==> config.mk <==
export PLATFORM = ihp-sg13g2
export DESIGN_NAME = uart_tx_arbiter
export DESIGN_NICKNAME = d
export VERILOG_FILES = /design/src/rtl/uart_pkg.sv /design/src/rtl/rr_picker.sv /design/src/rtl/uart_tx_arbiter.sv
export SDC_FILE = /design/constraint.sdc
export NUM_CORES = 1
export LEC_CHECK = 0
export BUFFER_PORTS_ARGS = -buffer_cell sg13g2_buf_1
export CORE_AREA = 20 20 83 86
export DETAILED_ROUTE_END_ITERATION = 10
export DIE_AREA = 0 0 103 106
export PLACE_DENSITY = 0.75
export REMOVE_ABC_BUFFERS = 1
export SLEW_MARGIN = 20
export SYNTH_ARGS = -nofsm -noshare
export SYNTH_HDL_FRONTEND = slang
export SYNTH_SLANG_ARGS = --single-unit
==> constraint.sdc <==
create_clock -name clk_i -period 2 [get_ports clk_i]
set_input_delay 0.6 -clock clk_i [delete_from_list [all_inputs] [get_ports clk_i]]
set_output_delay 0.6 -clock clk_i [all_outputs]
set_load 0.1 [all_outputs]
==> src/rtl/uart_pkg.sv <==
// uart_pkg: shared types and constants for the UART transmitter, receiver and arbiter
package uart_pkg;
  localparam int WordSizeDefault = 8;
  typedef enum logic {ST_IDLE, ST_GRANTED} arb_state_t;
endpackage

==> src/rtl/rr_picker.sv <==
// rr_picker: round-robin one-hot winner, scanning upward from the port after the last winner
module rr_picker #(
  parameter int NumPorts = 4
) (
  input  logic [NumPorts-1:0]         req_i,
  input  logic [$clog2(NumPorts)-1:0] last_i,
  output logic [NumPorts-1:0]         gnt_o,
  output logic                        any_o
);
  localparam int IdxW = $clog2(NumPorts);
  logic [NumPorts-1:0] rot;
  logic [NumPorts-1:0] pe;
  // Rotate requests so the port after the last winner sits at bit 0
  always_comb begin
    rot = '0;
    for (int i = 0; i < NumPorts; i++) rot[i] = req_i[IdxW'((i + int'(last_i) + 1) % NumPorts)];
  end
  assign pe = rot & (~rot + NumPorts'(1));
  // Rotate the isolated lowest request back to its real port position
  always_comb begin
    gnt_o = '0;
    for (int i = 0; i < NumPorts; i++) gnt_o[IdxW'((i + int'(last_i) + 1) % NumPorts)] = pe[i];
  end
  assign any_o = |req_i;
endmodule

==> src/rtl/uart_tx_arbiter.sv <==
// uart_tx_arbiter: message-atomic round-robin sharing of one UART transmitter
module uart_tx_arbiter
  import uart_pkg::*;
#(
  parameter int NumPorts = 4,
  parameter int WordSize = WordSizeDefault,
  parameter int MaxBurst = 16
) (
  input  logic                         clk_i,
  input  logic                         rst_i,
  input  logic [NumPorts*WordSize-1:0] req_data_i,
  input  logic [NumPorts-1:0]          req_valid_i,
  input  logic [NumPorts-1:0]          req_last_i,
  output logic [NumPorts-1:0]          req_ack_o,
  output logic [WordSize-1:0]          tx_data_o,
  output logic                         tx_valid_o,
  input  logic                         tx_ack_i,
  output logic [NumPorts-1:0]          grant_o,
  output logic                         busy_o
);
  localparam int IdxW = $clog2(NumPorts);
  localparam int CntW = $clog2(MaxBurst + 1);
  if (NumPorts < 2) begin : g_np_chk
    $error("uart_tx_arbiter: NumPorts must be >= 2");
  end
  if (MaxBurst < 1) begin : g_mb_chk
    $error("uart_tx_arbiter: MaxBurst must be >= 1");
  end
  arb_state_t          state_q, state_d;
  logic [NumPorts-1:0] grant_q, grant_d, pick;
  logic [IdxW-1:0]     last_q, last_d, own_idx;
  logic [CntW-1:0]     cnt_q, cnt_d;
  logic [WordSize-1:0] own_data;
  logic                own_valid, own_last, any_req, active, ack, rel;
  rr_picker #(.NumPorts(NumPorts)) u_pick (
    .req_i  (req_valid_i),
    .last_i (last_q),
    .gnt_o  (pick),
    .any_o  (any_req)
  );
  // Select the owner's word, valid, last flag and index from the one-hot grant
  always_comb begin
    own_data  = '0;
    own_valid = 1'b0;
    own_last  = 1'b0;
    own_idx   = '0;
    for (int k = 0; k < NumPorts; k++) begin
      if (grant_q[k]) begin
        own_data  = req_data_i[k*WordSize +: WordSize];
        own_valid = req_valid_i[k];
        own_last  = req_last_i[k];
        own_idx   = IdxW'(k);
      end
    end
  end
  // Reset drops the grant in the same cycle so no word is acked while it is asserted
  assign active     = (state_q == ST_GRANTED) && !rst_i;
  assign tx_valid_o = active && own_valid;
  assign tx_data_o  = active ? own_data : '0;
  assign ack        = tx_valid_o && tx_ack_i;
  assign req_ack_o  = ack ? grant_q : '0;
  assign grant_o    = active ? grant_q : '0;
  assign busy_o     = active;
  assign rel        = ack && (own_last || cnt_q == CntW'(MaxBurst - 1));
  // Arbitrate when idle; when granted count acked words and release on last or burst limit
  always_comb begin
    state_d = state_q;
    grant_d = grant_q;
    last_d  = last_q;
    cnt_d   = (ack && cnt_q != CntW'(MaxBurst)) ? cnt_q + CntW'(1) : cnt_q;
    if (state_q == ST_IDLE) begin
      state_d = any_req ? ST_GRANTED : ST_IDLE;
      grant_d = pick;
      cnt_d   = '0;
    end else if (rel) begin
      state_d = ST_IDLE;
      grant_d = '0;
      last_d  = own_idx;
    end
  end
  // State register; port 0 has first priority after reset
  always_ff @(posedge clk_i) begin
    if (rst_i) begin
      state_q <= ST_IDLE;
      grant_q <= '0;
      last_q  <= IdxW'(NumPorts - 1);
      cnt_q   <= '0;
    end else begin
      state_q <= state_d;
      grant_q <= grant_d;
      last_q  <= last_d;
      cnt_q   <= cnt_d;
    end
  end
endmodule

# --- Yosys cells after proc, flatten, opt, wreduce, memory -nomap -nowiden ---
# Index checks and enable logic that the tools add are counted.
word_totals:
  ff_bits: 12
  inputBits: 43
  out_inout_bits: 18
  elab_cells: 87
classes:
  addsub: 8
  n_lt_le_gt_ge: 8
  eq_ne: 3
  muxes: 46
  n_bitwise: 4
  n_reduce_logical: 14
op_table:
  columns: ["cell", "n"]
  rows:
  - ["8-bit two-way mux", 5]
  - ["1-bit two-way mux", 24]
  - ["2-bit by 4-bit < comparator with 1-bit output, second input constant", 4]
  - ["4-bit two-way mux", 4]
  - ["4-bit bitwise mux", 3]
  - ["1-bit logical AND", 9]
  - ["4-bit bitwise AND", 2]
  - ["1-bit binary-select mux with 2-bit select", 4]
  - ["1-bit demux with 2-bit select", 4]
  - ["2-bit by 1-bit >= comparator with 1-bit output, second input constant", 4]
  - ["2-bit adder, second input constant", 3]
  - ["5-bit by 1-bit adder with 5-bit output, second input constant", 1]
  - ["5-bit by 4-bit equality test with 1-bit output, second input constant", 1]
  - ["5-bit inequality test, second input constant", 1]
  - ["2-bit adder, first input constant", 2]
  - ["4-bit by 1-bit adder with 4-bit output, second input constant", 1]
  - ["2-bit two-way mux", 2]
  - ["4-bit NOT", 1]
  - ["4-bit OR reduction", 1]
  - ["2-bit by 1-bit adder with 2-bit output, second input constant", 1]
  - ["2-bit by 1-bit inequality test with 1-bit output, second input constant", 1]
  - ["2-bit AND reduction", 1]
  - ["2-bit OR reduction", 1]
  - ["1-bit zero test", 1]
  - ["2 further kinds", 2]

# --- Logic depth before layout (Yosys ltp) ---
# Gate-level depths: netlist of run 1.
logic_depth:
  ltp_word: 13
  ltp_mapped: 5
  ltp_nobuf: 5

# --- Modules after synthesis ---
# Synthesis of run 1 repeated with hierarchy kept, for this count alone.
hier_totals:
  cells_unflattened: 140
  area_unflattened_um2: 1826.5
modules_own_cells:
  columns: ["mod", "instances", "cells_per_inst", "area_each_um2", "seq_area_each_um2"]
  rows:
  - ["uart_tx_arbiter", 1, 123, 1686.7, 587.9]
  - ["rr_picker", 1, 17, 139.7, 0.0]

# --- Least setup slack after synthesis of run 1 ---
# OpenSTA, ideal clock, no wires.
synth_path:
  path_kind: "input port to output port"
  start: "input rst_i"
  end: "output grant_o[0]"
  t_arrival_ns: 1.592
  required_ns: 1.400
  path_slack_ns: -0.192
  cell_stages: 5
  path_buffers: 0
  cell_sequence: "inv_1 -> nand2_1 -> inv_1 -> nand2_1 -> inv_1"
synth_between:
  elab_chain_cells: 3
synth_lines:
  columns: ["element", "line", "source"]
  rows:
  - ["start: declaration", "uart_tx_arbiter.sv:10", "input logic rst_i,"]
  - ["1-bit zero test", "uart_tx_arbiter.sv:57", "assign active = (state_q == ST_GRANTED) && !rst_i;"]
  - ["1-bit logical AND", "uart_tx_arbiter.sv:57", null]
  - ["named net busy_o", "uart_tx_arbiter.sv:19", "output logic busy_o"]
  - ["4-bit two-way mux", "uart_tx_arbiter.sv:62", "assign grant_o = active ? grant_q : '0;"]
  - ["end: declaration", "uart_tx_arbiter.sv:18", "output logic [NumPorts-1:0] grant_o,"]
# The timed path passes the listed nets, and every way through them passes these cells.

# --- Worst setup path in the final report of run 1 ---
layout_path:
  start: "input req_valid_i[0]"
  end: "output req_ack_o[1]"
layout_between:
  elab_chain_cells: 7
layout_lines:
  columns: ["element", "line", "source"]
  rows:
  - ["start: declaration", "uart_tx_arbiter.sv:12", "input logic [NumPorts-1:0] req_valid_i,"]
  - ["1-bit two-way mux (4 in series)", "uart_tx_arbiter.sv:48", "if (grant_q[k]) begin"]
  - ["1-bit logical AND", "uart_tx_arbiter.sv:58", "assign tx_valid_o = active && own_valid;"]
  - ["1-bit logical AND", "uart_tx_arbiter.sv:60", "assign ack = tx_valid_o && tx_ack_i;"]
  - ["4-bit two-way mux", "uart_tx_arbiter.sv:61", "assign req_ack_o = ack ? grant_q : '0;"]
  - ["end: declaration", "uart_tx_arbiter.sv:14", "output logic [NumPorts-1:0] req_ack_o,"]
# Every way passes these cells.

==> reports/results.txt, run 1 <==
Clk root buf -> buf_2
Warnings from Yosys -> 1
H-tree Lvls -> 1
Aggregate routed wire length -> 3380 um
Simple-gate share of the synthesized area -> 0.287
Via-to-Cell Ratio -> 5.34
Critical Path End Type -> output pin
Main combinational cell family by area after synthesis -> simple AND/OR/NAND/NOR gates
Power, Total -> 423 uW
Syn Area/Cell -> 13.2 um2
Detailed Place HPWL -> 2900 um
Cells after DPL -> 145
Placed cell areas -> 1850 um2
Design area -> 1880 um2
First-pass GRT wire length -> 4980 um
Hold path cells -> 2
Initial antenna violation count -> 0
Slew @ Worst Pin -> 0.165 ns
Period minus WS final -> 1.86 ns
Post-Syn Instances -> 97
Rel. slew slack -> 0.934
Yosys reg bits -> 10
Endpoints failing hold -> 0
Max-fanout violation count -> 0
Iter 0 DRT Violations -> 48
Drt drc -> 0
Outcome -> finished, final reports clean
Area Overhead vs Synth -> 47.1%
Pwr/cell area -> 225 nW/um2
Commonest non-fill, non-tap cells in the layout -> 28 x buf_1, 14 x buf_8, 10 x o21ai_1, 10 x dfrbpq_1, 10 x tiehi
Vias in the first global route -> 772
Commonest non-fill, non-tap cell in the layout -> buf_1
Metal3 Wirelength -> 1220 um
Peak supply drop -> 2.11 mV
Period utilisation layout -> 0.931
Setup TNS -> 0 ns
TritonCTS buffer count -> 3
Post-synthesis xor/xnor area fraction -> 0
Worst Slack Setup Final -> 0.138 ns
Gpl congestion -> 0.536
Row count -> 16
Sequential share of the synthesized area -> 0.383
CTS tree -> done
Vias -> 790
# resized after CTS -> 0
Register-to-Register Path Depth -> 4
CTS clk-pin slew, worst paths -> 0.05 ns
Metal4 WL -> 76 um
Worst Hold Class -> register to register
Metal2 WL -> 2090 um
Cell variety after synth -> 26
DR WL/cell -> 22.8 um
GRT Resource Usage Total -> 0.0426
DP Worst Slack -> 0.0672 ns
Ports -> 61
Largest net degree at the start of global routing -> 9
Cell taking the most area after synthesis -> dfrbpq_1
Die W -> 103 um
Post-synthesis cell area -> 1280 um2
RSZ-0062 raised after global routing -> false
I/O Buffers -> 38
Core area -> 3770 um2
Initial core utilization -> 0.339
Top-area cell type share of the netlist area -> 0.383
CP required -> 1.40 ns
Fin. max-slew vios -> 0
Die area -> 10900 um2
Die Ht -> 106 um
Post-DRT Antenna Nets -> 0
Total clock sinks -> 10
CP Max Fanout -> 5
Hold Buf Count CTS -> 0
Worst-Skew Late Latency -> 0.16 ns
Fin util -> 0.499
Max Freq -> 537 MHz
Worst Skew -> 0.00546 ns
Multi-input logic area -> 677 um2
WHS -> 0.315 ns
Post-synthesis compound-gate area fraction -> 0.225
Post-CTS setup buffer count -> 0
Mux cell area share after synthesis -> 0.0142
Crit path arrival time -> 1.26 ns
Worst Setup Start Kind -> input port
Max-cap viol count -> 0
Gr ovfl total -> 0
Fillers -> 237
Drt pass-1 iters -> 4
Synth top area cells -> dfrbpq_1 38%, a22oi_1 7.6%, o21ai_1 7.1%
Clock Path Buffers -> 2
Nets -> 193
Layout Cells excl Fill -> 148
Number of diodes -> 0
FF/Latch Area -> 490 um2
Kind of critical path -> input port to output pin
Static leakage -> 130 nW
N_taps -> 0
Final setup vio count -> 0
Share of cells above drive strength 1 -> 0.142
## per-layer routing
layer / share of wire / vias up / global-route usage
Metal2: 0.62 / 348 / 0.123
Metal4: 0.022 / 0 / 0
Metal3: 0.36 / 12 / 0.0576
Metal1: - / 430 / -
Metal5: 0 / - / 0
## power breakdown
group / switching, mW / internal, mW
sequential: 0.00261 / 0.266
clock: 0.0410 / 0.0299
combinational: 0.0570 / 0.0263
## state kept, by name, summed over array words and instances, names as in the netlist
name and cells:
cnt_q 5, grant_q 2, last_q 2, state_q 1
## worst paths after layout
path                            slack, ns            from            to
worst max-delay path                 0.14  req_valid_i[0]  req_ack_o[1]
worst min-delay path                 0.32        cnt_q[4]      cnt_q[4]
worst max register to register       0.86      grant_q[1]     last_q[0]
worst min register to register       0.32        cnt_q[4]      cnt_q[4]
## area by class of cell
cell class | instances | area share
tie | 14 | 0.0540
timing repair buffer | 43 | 0.288
sequential | 10 | 0.260
clock buffer | 3 | 0.0145
inverter | 8 | 0.0231
multi-input combinational | 70 | 0.360
## critical path, stage by stage
cell and delay, ns:
buf_1 0.11, nand3b_1 0.15, a21oi_1 0.15, and2_1 0.14, buf_8 0.11
## cells in the mapped netlist
cell type and count:
dfrbpq_1 10, or4_1 1, tiehi 1, nand2b_1 1
nand3_1 2, buf_4 1, a22oi_1 9, nand3b_1 4
nand2_1 9, o21ai_1 10, buf_1 6, inv_1 8
or2_1 2, nor3_1 1, or3_1 2, nor2_1 9
nor2b_2 1, and2_1 4, nor4_1 1, nand4_1 2
mux2_1 1, a21oi_1 8, nor2b_1 1, tielo 1
a21o_1 1, a21oi_2 1
## kinds of logic (layout without fill, tap and decap cells)
group,after synthesis,in the layout
mux,1,1
flops,10,10
other cells,2,14
buf+inv,15,54
simple gates,40,40
compound gates,29,29
No activity file was read; power rests on OpenSTA's default activity.
==> inputs of run 2 (changes only) <==
==> constraint.sdc (replaced) <==
create_clock -name clk_i -period 2 [get_ports clk_i]
set_input_delay 0.6 -clock clk_i [delete_from_list [all_inputs] [get_ports clk_i]]
set_output_delay 0.6 -clock clk_i [all_outputs]
set_load 0.05 [all_outputs]
==> run 2 against run 1 <==
  * Core utilization decreased by 4.3 points
  * First-iteration DRC count increased by 21%
  * Worst setup slack got worse by 0.063 ns
  * Cell count increased by 0.68%
  * Maximum frequency decreased by 3.3%
  * Hold slack improved by 0.0061 ns
  * Global-route usage about the same
  * Clock skew decreased by 0.00097 ns
  * Via count increased by 3.3%
  * Final area decreased by 8.6%
  * Wire length decreased by 0.68%
==> reports/results.txt, run 2 (synthesized netlist as in run 1, its figures left out) <==
H-tree Lvls -> 1
Clock Path Buffers -> 2
Outcome -> finished, final reports clean
Max-cap viol count -> 0
I/O Buffers -> 38
Slew @ Worst Pin -> 0.231 ns
Iter 0 DRT Violations -> 58
Worst Skew -> 0.00449 ns
Vias in the first global route -> 768
Number of diodes -> 0
# resized after CTS -> 0
Vias -> 816
CP dominant cell by count -> buf_1
Max-fanout violation count -> 0
Aggregate routed wire length -> 3360 um
Nets -> 194
Critical path buffer and inverter count -> 4
TritonCTS buffer count -> 3
Metal4 WL -> 115 um
Worst Hold Class -> register to register
RSZ-0062 raised after global routing -> false
Total clock sinks -> 10
CP max-delay cell -> buf_1
Initial core utilization -> 0.339
Largest net degree at the start of global routing -> 9
CTS clk-pin slew, worst paths -> 0.06 ns
DP Worst Slack -> 0.0790 ns
Biggest register -> cnt_q
Period minus WS final -> 1.92 ns
N_taps -> 0
Endpoints failing hold -> 0
Kind of critical path -> input port to output pin
Clk root buf -> buf_2
Rel. slew slack -> 0.908
Max reg flops -> 5
Metal3 Wirelength -> 1180 um
CP Cell Sequence -> buf_1 -> inv_1 -> nand2_1 -> buf_1 -> nor2_1 -> buf_1
Via-to-Cell Ratio -> 5.48
Die W -> 103 um
Crit path max-delay family -> buffers and inverters
Pwr/cell area -> 233 nW/um2
Max Freq -> 520 MHz
Worst-Skew Late Latency -> 0.16 ns
Drt pass-1 iters -> 4
Commonest non-fill, non-tap cell in the layout -> buf_1
Final setup vio count -> 0
First-pass GRT wire length -> 5010 um
Peak supply drop -> 1.20 mV
CP required -> 1.40 ns
Period utilisation layout -> 0.962
Ports -> 61
Post-DRT Antenna Nets -> 0
Core area -> 3770 um2
Detailed Place HPWL -> 2910 um
Row count -> 16
Crit path arrival time -> 1.32 ns
Share of cells above drive strength 1 -> 0.0604
Initial antenna violation count -> 0
Gr ovfl total -> 0
Critical Path End Type -> output pin
Area Overhead vs Synth -> 34.5%
Largest registers -> cnt_q: 5 flops, grant_q: 2 flops, last_q: 2 flops
DR WL/cell -> 22.5 um
CTS tree -> done
Fin. max-slew vios -> 0
Hold Buf Count CTS -> 0
Die area -> 10900 um2
Worst Setup Start Kind -> input port
Gpl congestion -> 0.534
Slowest stage delay, CP -> 0.22 ns
Metal2 WL -> 2060 um
GRT Resource Usage Total -> 0.0431
Power, Total -> 400 uW
Commonest non-fill, non-tap cells in the layout -> 40 x buf_1, 10 x o21ai_1, 10 x dfrbpq_1, 10 x tiehi
CP Max Fanout -> 8
Drt drc -> 0
Die Ht -> 106 um
Static leakage -> 131 nW
Worst Slack Setup Final -> 0.0751 ns
Post-CTS setup buffer count -> 0
run 2: cell types whose count changed in the layout (fill, tap and decap cells not counted):
cell     delta
buf_1      +12
buf_2       -1
buf_8      -10
nand2_1     +1
nand2_2     -1
run 2: power breakdown:
part,internal [mW],switching (mW),total (mW)
registers,0.266,0.00275,0.269
clock network,0.0299,0.0436,0.0736
logic,0.0188,0.0389,0.0578
run 2: worst paths after layout:
kind	startpoint	end	slack [ns]	depth (start not counted)
setup / recovery	rst_i	tx_data_o[5]	0.08	6
hold / removal	cnt_q[4]	cnt_q[4]	0.32	2
setup reg to reg	grant_q[1]	last_q[0]	0.87	4
hold reg to reg	cnt_q[4]	cnt_q[4]	0.32	2
run 2: layout make-up:
type / instances / area, um2
clock buffers: 3 / 27.2
fillers: 255 / 2050
multi-input cells: 70 / 673
repair buffers: 44 / 385
tie cells: 14 / 102
flip-flops and latches: 10 / 490
inverters: 8 / 43.5
run 2: worst register-to-register path, stage delays in order (launching register included):
cell and delay, ns:
dfrbpq_1 0.25, nand3b_1 0.17, a21o_1 0.23, a21oi_2 0.17, mux2_1 0.19
run 2: stage by stage:
stage | area (um2) | instances | utilization | TNS [ns] | hold WS, ns
final | 1720 | 149 | 0.456 | 0 | 0.321
after floorplan | 1310 | 102 | - | -0.140 | 0.281
after global placement | 1690 | 146 | 0.449 | 0 | 0.294
after global routing | 1720 | 149 | 0.456 | 0 | 0.359
after CTS | 1720 | 149 | 0.456 | 0 | 0.325
after detailed placement | 1690 | 146 | 0.449 | 0 | 0.306
run 2: routing by layer:
metal,track usage,vias up,share of wire
Metal5,0,-,0
Metal4,0,0,0.034
Metal3,0.0573,31,0.35
Metal2,0.126,353,0.61
Metal1,-,432,-
==> inputs of run 3 (changes only) <==
Settings changed: PLACE_DENSITY 0.75 to 0.66.
Clock period 2 ns to 1.8 ns, I/O delays scaled along.
==> run 3 against run 2 <==
  * Clock skew fell by 0.0043 ns
  * Worst setup slack better by 0.014 ns
  * Sequential share of layout area shrank 2.7 points
==> reports/results.txt, run 3 (synthesized netlist as in run 1, its figures left out) <==
Row count -> 16
Critical path buffer and inverter count -> 4
Register share of total power -> 0.663
Clock Path Buffers -> 2
Worst r2r dst -> last_q[0]
Initial antenna violation count -> 0
Setup TNS -> 0 ns
Slowest stage delay, CP -> 0.13 ns
Kind of critical path -> input port to output pin
Initial core utilization -> 0.339
CTS clk-pin slew, worst paths -> 0.06 ns
Fin util -> 0.504
GRT Resource Usage Total -> 0.0437
I/O Buffers -> 38
Power, Total -> 451 uW
Peak supply drop -> 3.40 mV
Reg-to-reg slack, setup -> 0.69 ns
Metal2 WL -> 2150 um
Iter 0 DRT Violations -> 60
Global routing usage on Metal2 -> 0.127
Hold path cells -> 2
Vias -> 814
Max Freq -> 584 MHz
HP Start -> cnt_q[4]
Drt drc -> 0
Vias in the first global route -> 816
Nets -> 196
Max-fanout violation count -> 0
Biggest register -> cnt_q
Critical Path End Type -> output pin
Metal4 WL -> 73 um
CP required -> 1.26 ns
Busiest layer in global routing -> Metal2
Via-to-Cell Ratio -> 5.39
RSZ-0062 raised after global routing -> false
Outcome -> finished, final reports clean
CTS tree -> done
CP Cell Sequence -> buf_1 -> inv_1 -> nand2_2 -> buf_2 -> nor2_1 -> buf_8
Post-CTS setup buffer count -> 0
Metal3 Wirelength -> 1220 um
Worst-Skew Late Latency -> 0.16 ns
Fillers -> 238
First-pass GRT wire length -> 5280 um
Static leakage -> 129 nW
Worst Hold End -> cnt_q[4]
H-tree Lvls -> 1
Largest net degree at the start of global routing -> 9
Crit path max-delay family -> buffers and inverters
Register-to-Register Path Depth -> 4
Share of cells above drive strength 1 -> 0.139
Pwr/cell area -> 237 nW/um2
Post-DRT Antenna Nets -> 0
Crit path arrival time -> 1.17 ns
Core area -> 3770 um2
Area Overhead vs Synth -> 48.8%
Commonest non-fill, non-tap cell in the layout -> buf_1
Commonest non-fill, non-tap cells in the layout -> 31 x buf_1, 14 x buf_8, 10 x o21ai_1, 10 x dfrbpq_1, 10 x tiehi
Worst Hold Class -> register to register
Worst r2r src -> grant_q[1]
Ports -> 61
Die area -> 10900 um2
Largest registers -> cnt_q: 5 flops, grant_q: 2 flops, last_q: 2 flops
Number of diodes -> 0
CP Max Fanout -> 8
Clock power share -> 0.171
Layout Cells excl Fill -> 151
Worst Setup Start Kind -> input port
Hold Buf Count CTS -> 0
Aggregate routed wire length -> 3440 um
TritonCTS buffer count -> 3
Drt pass-1 iters -> 4
Rel. slew slack -> 0.928
Period minus WS final -> 1.71 ns
Sw Pwr -> 91.6 uW
Die W -> 103 um
N_taps -> 0
Switching portion of total power -> 0.203
Max reg flops -> 5
Slew @ Worst Pin -> 0.181 ns
Clk root buf -> buf_2
CP max-delay cell -> buf_2
Gpl congestion -> 0.534
Final setup vio count -> 0
Max-cap viol count -> 0
Worst Skew -> 0.000240 ns
Total clock sinks -> 10
Fin. max-slew vios -> 0
Cells after DPL -> 148
Design area -> 1900 um2
Endpoints failing hold -> 0
Placed cell areas -> 1870 um2
Comb pwr share -> 0.166
Gr ovfl total -> 0
GR Util Metal4 -> 0
Period utilisation layout -> 0.951
DR WL/cell -> 22.8 um
GR Layer Usage Metal3 -> 0.0583
Detailed Place HPWL -> 2980 um
Internal -> 359 uW
Die Ht -> 106 um
## run 3: changes by cell type in the layout (fill, tap and decap cells not counted)
cell and change:
nand2_2 +1, buf_1 -9, buf_2 +1, nand2_1 -1, buf_8 +10
## run 3: area by class of cell
| type | count | area, um2 | area share |
|---|---|---|---|
| Multi-Input combinational cell | 70 | 677 | 0.356 |
| Sequential cell | 10 | 490 | 0.257 |
| Timing Repair Buffer | 46 | 564 | 0.296 |
| Clock buffer | 3 | 27.2 | 0.0143 |
| Inverter | 8 | 43.5 | 0.0229 |
| Tie cell | 14 | 102 | 0.0534 |
## run 3: routing by layer
metal / part of all wire / vias up
Metal4: 0.021 / 0
Metal5: 0 / -
Metal3: 0.35 / 19
Metal2: 0.63 / 357
Metal1: - / 438
## run 3: worst max path at each step
stage	startpoint	end	slack, ns	cells after the start
after floorplan	rst_i	grant_o[1]	-0.15	5
after global placement	rst_i	tx_data_o[3]	0.07	6
after detailed placement	rst_i	tx_data_o[6]	0.04	6
after CTS	rst_i	tx_data_o[6]	0.03	6
after global routing	rst_i	tx_data_o[6]	0.02	6
final	rst_i	tx_data_o[6]	0.09	6
## run 3: timing repair
action | CTS | global route
hold endpoints to repair | 0 | 0
setup endpoints to repair | 0 | 8
gates resized for setup | 0 | 1
## run 3: worst reg2reg max path: stages (launching register included)
cell and delay [ns]:
dfrbpq_1 0.23, nand3b_1 0.16, a21o_1 0.24, a21oi_2 0.17
mux2_1 0.19
## run 3: stage by stage
step | worst slack (ns) | hold WS, ns
after floorplan | -0.150 | 0.281
after global placement | 0.0718 | 0.293
after detailed placement | 0.0429 | 0.309
after CTS | 0.0349 | 0.341
after global routing | 0.0170 | 0.375
final | 0.0890 | 0.338
## run 3: power groups by stage
| stage | logic (mW) | clock network [mW] | registers [mW] |
|---|---|---|---|
| 2_1_floorplan | 0.0375 | 0 | 0.303 |
| 6_report | 0.0747 | 0.0771 | 0.299 |
| 4_1_cts | 0.0740 | 0.0823 | 0.298 |
| 3_3_place_gp | 0.0725 | 0 | 0.303 |
| 5_1_grt | 0.0807 | 0.0907 | 0.298 |
| 3_5_place_dp | 0.0738 | 0 | 0.303 |
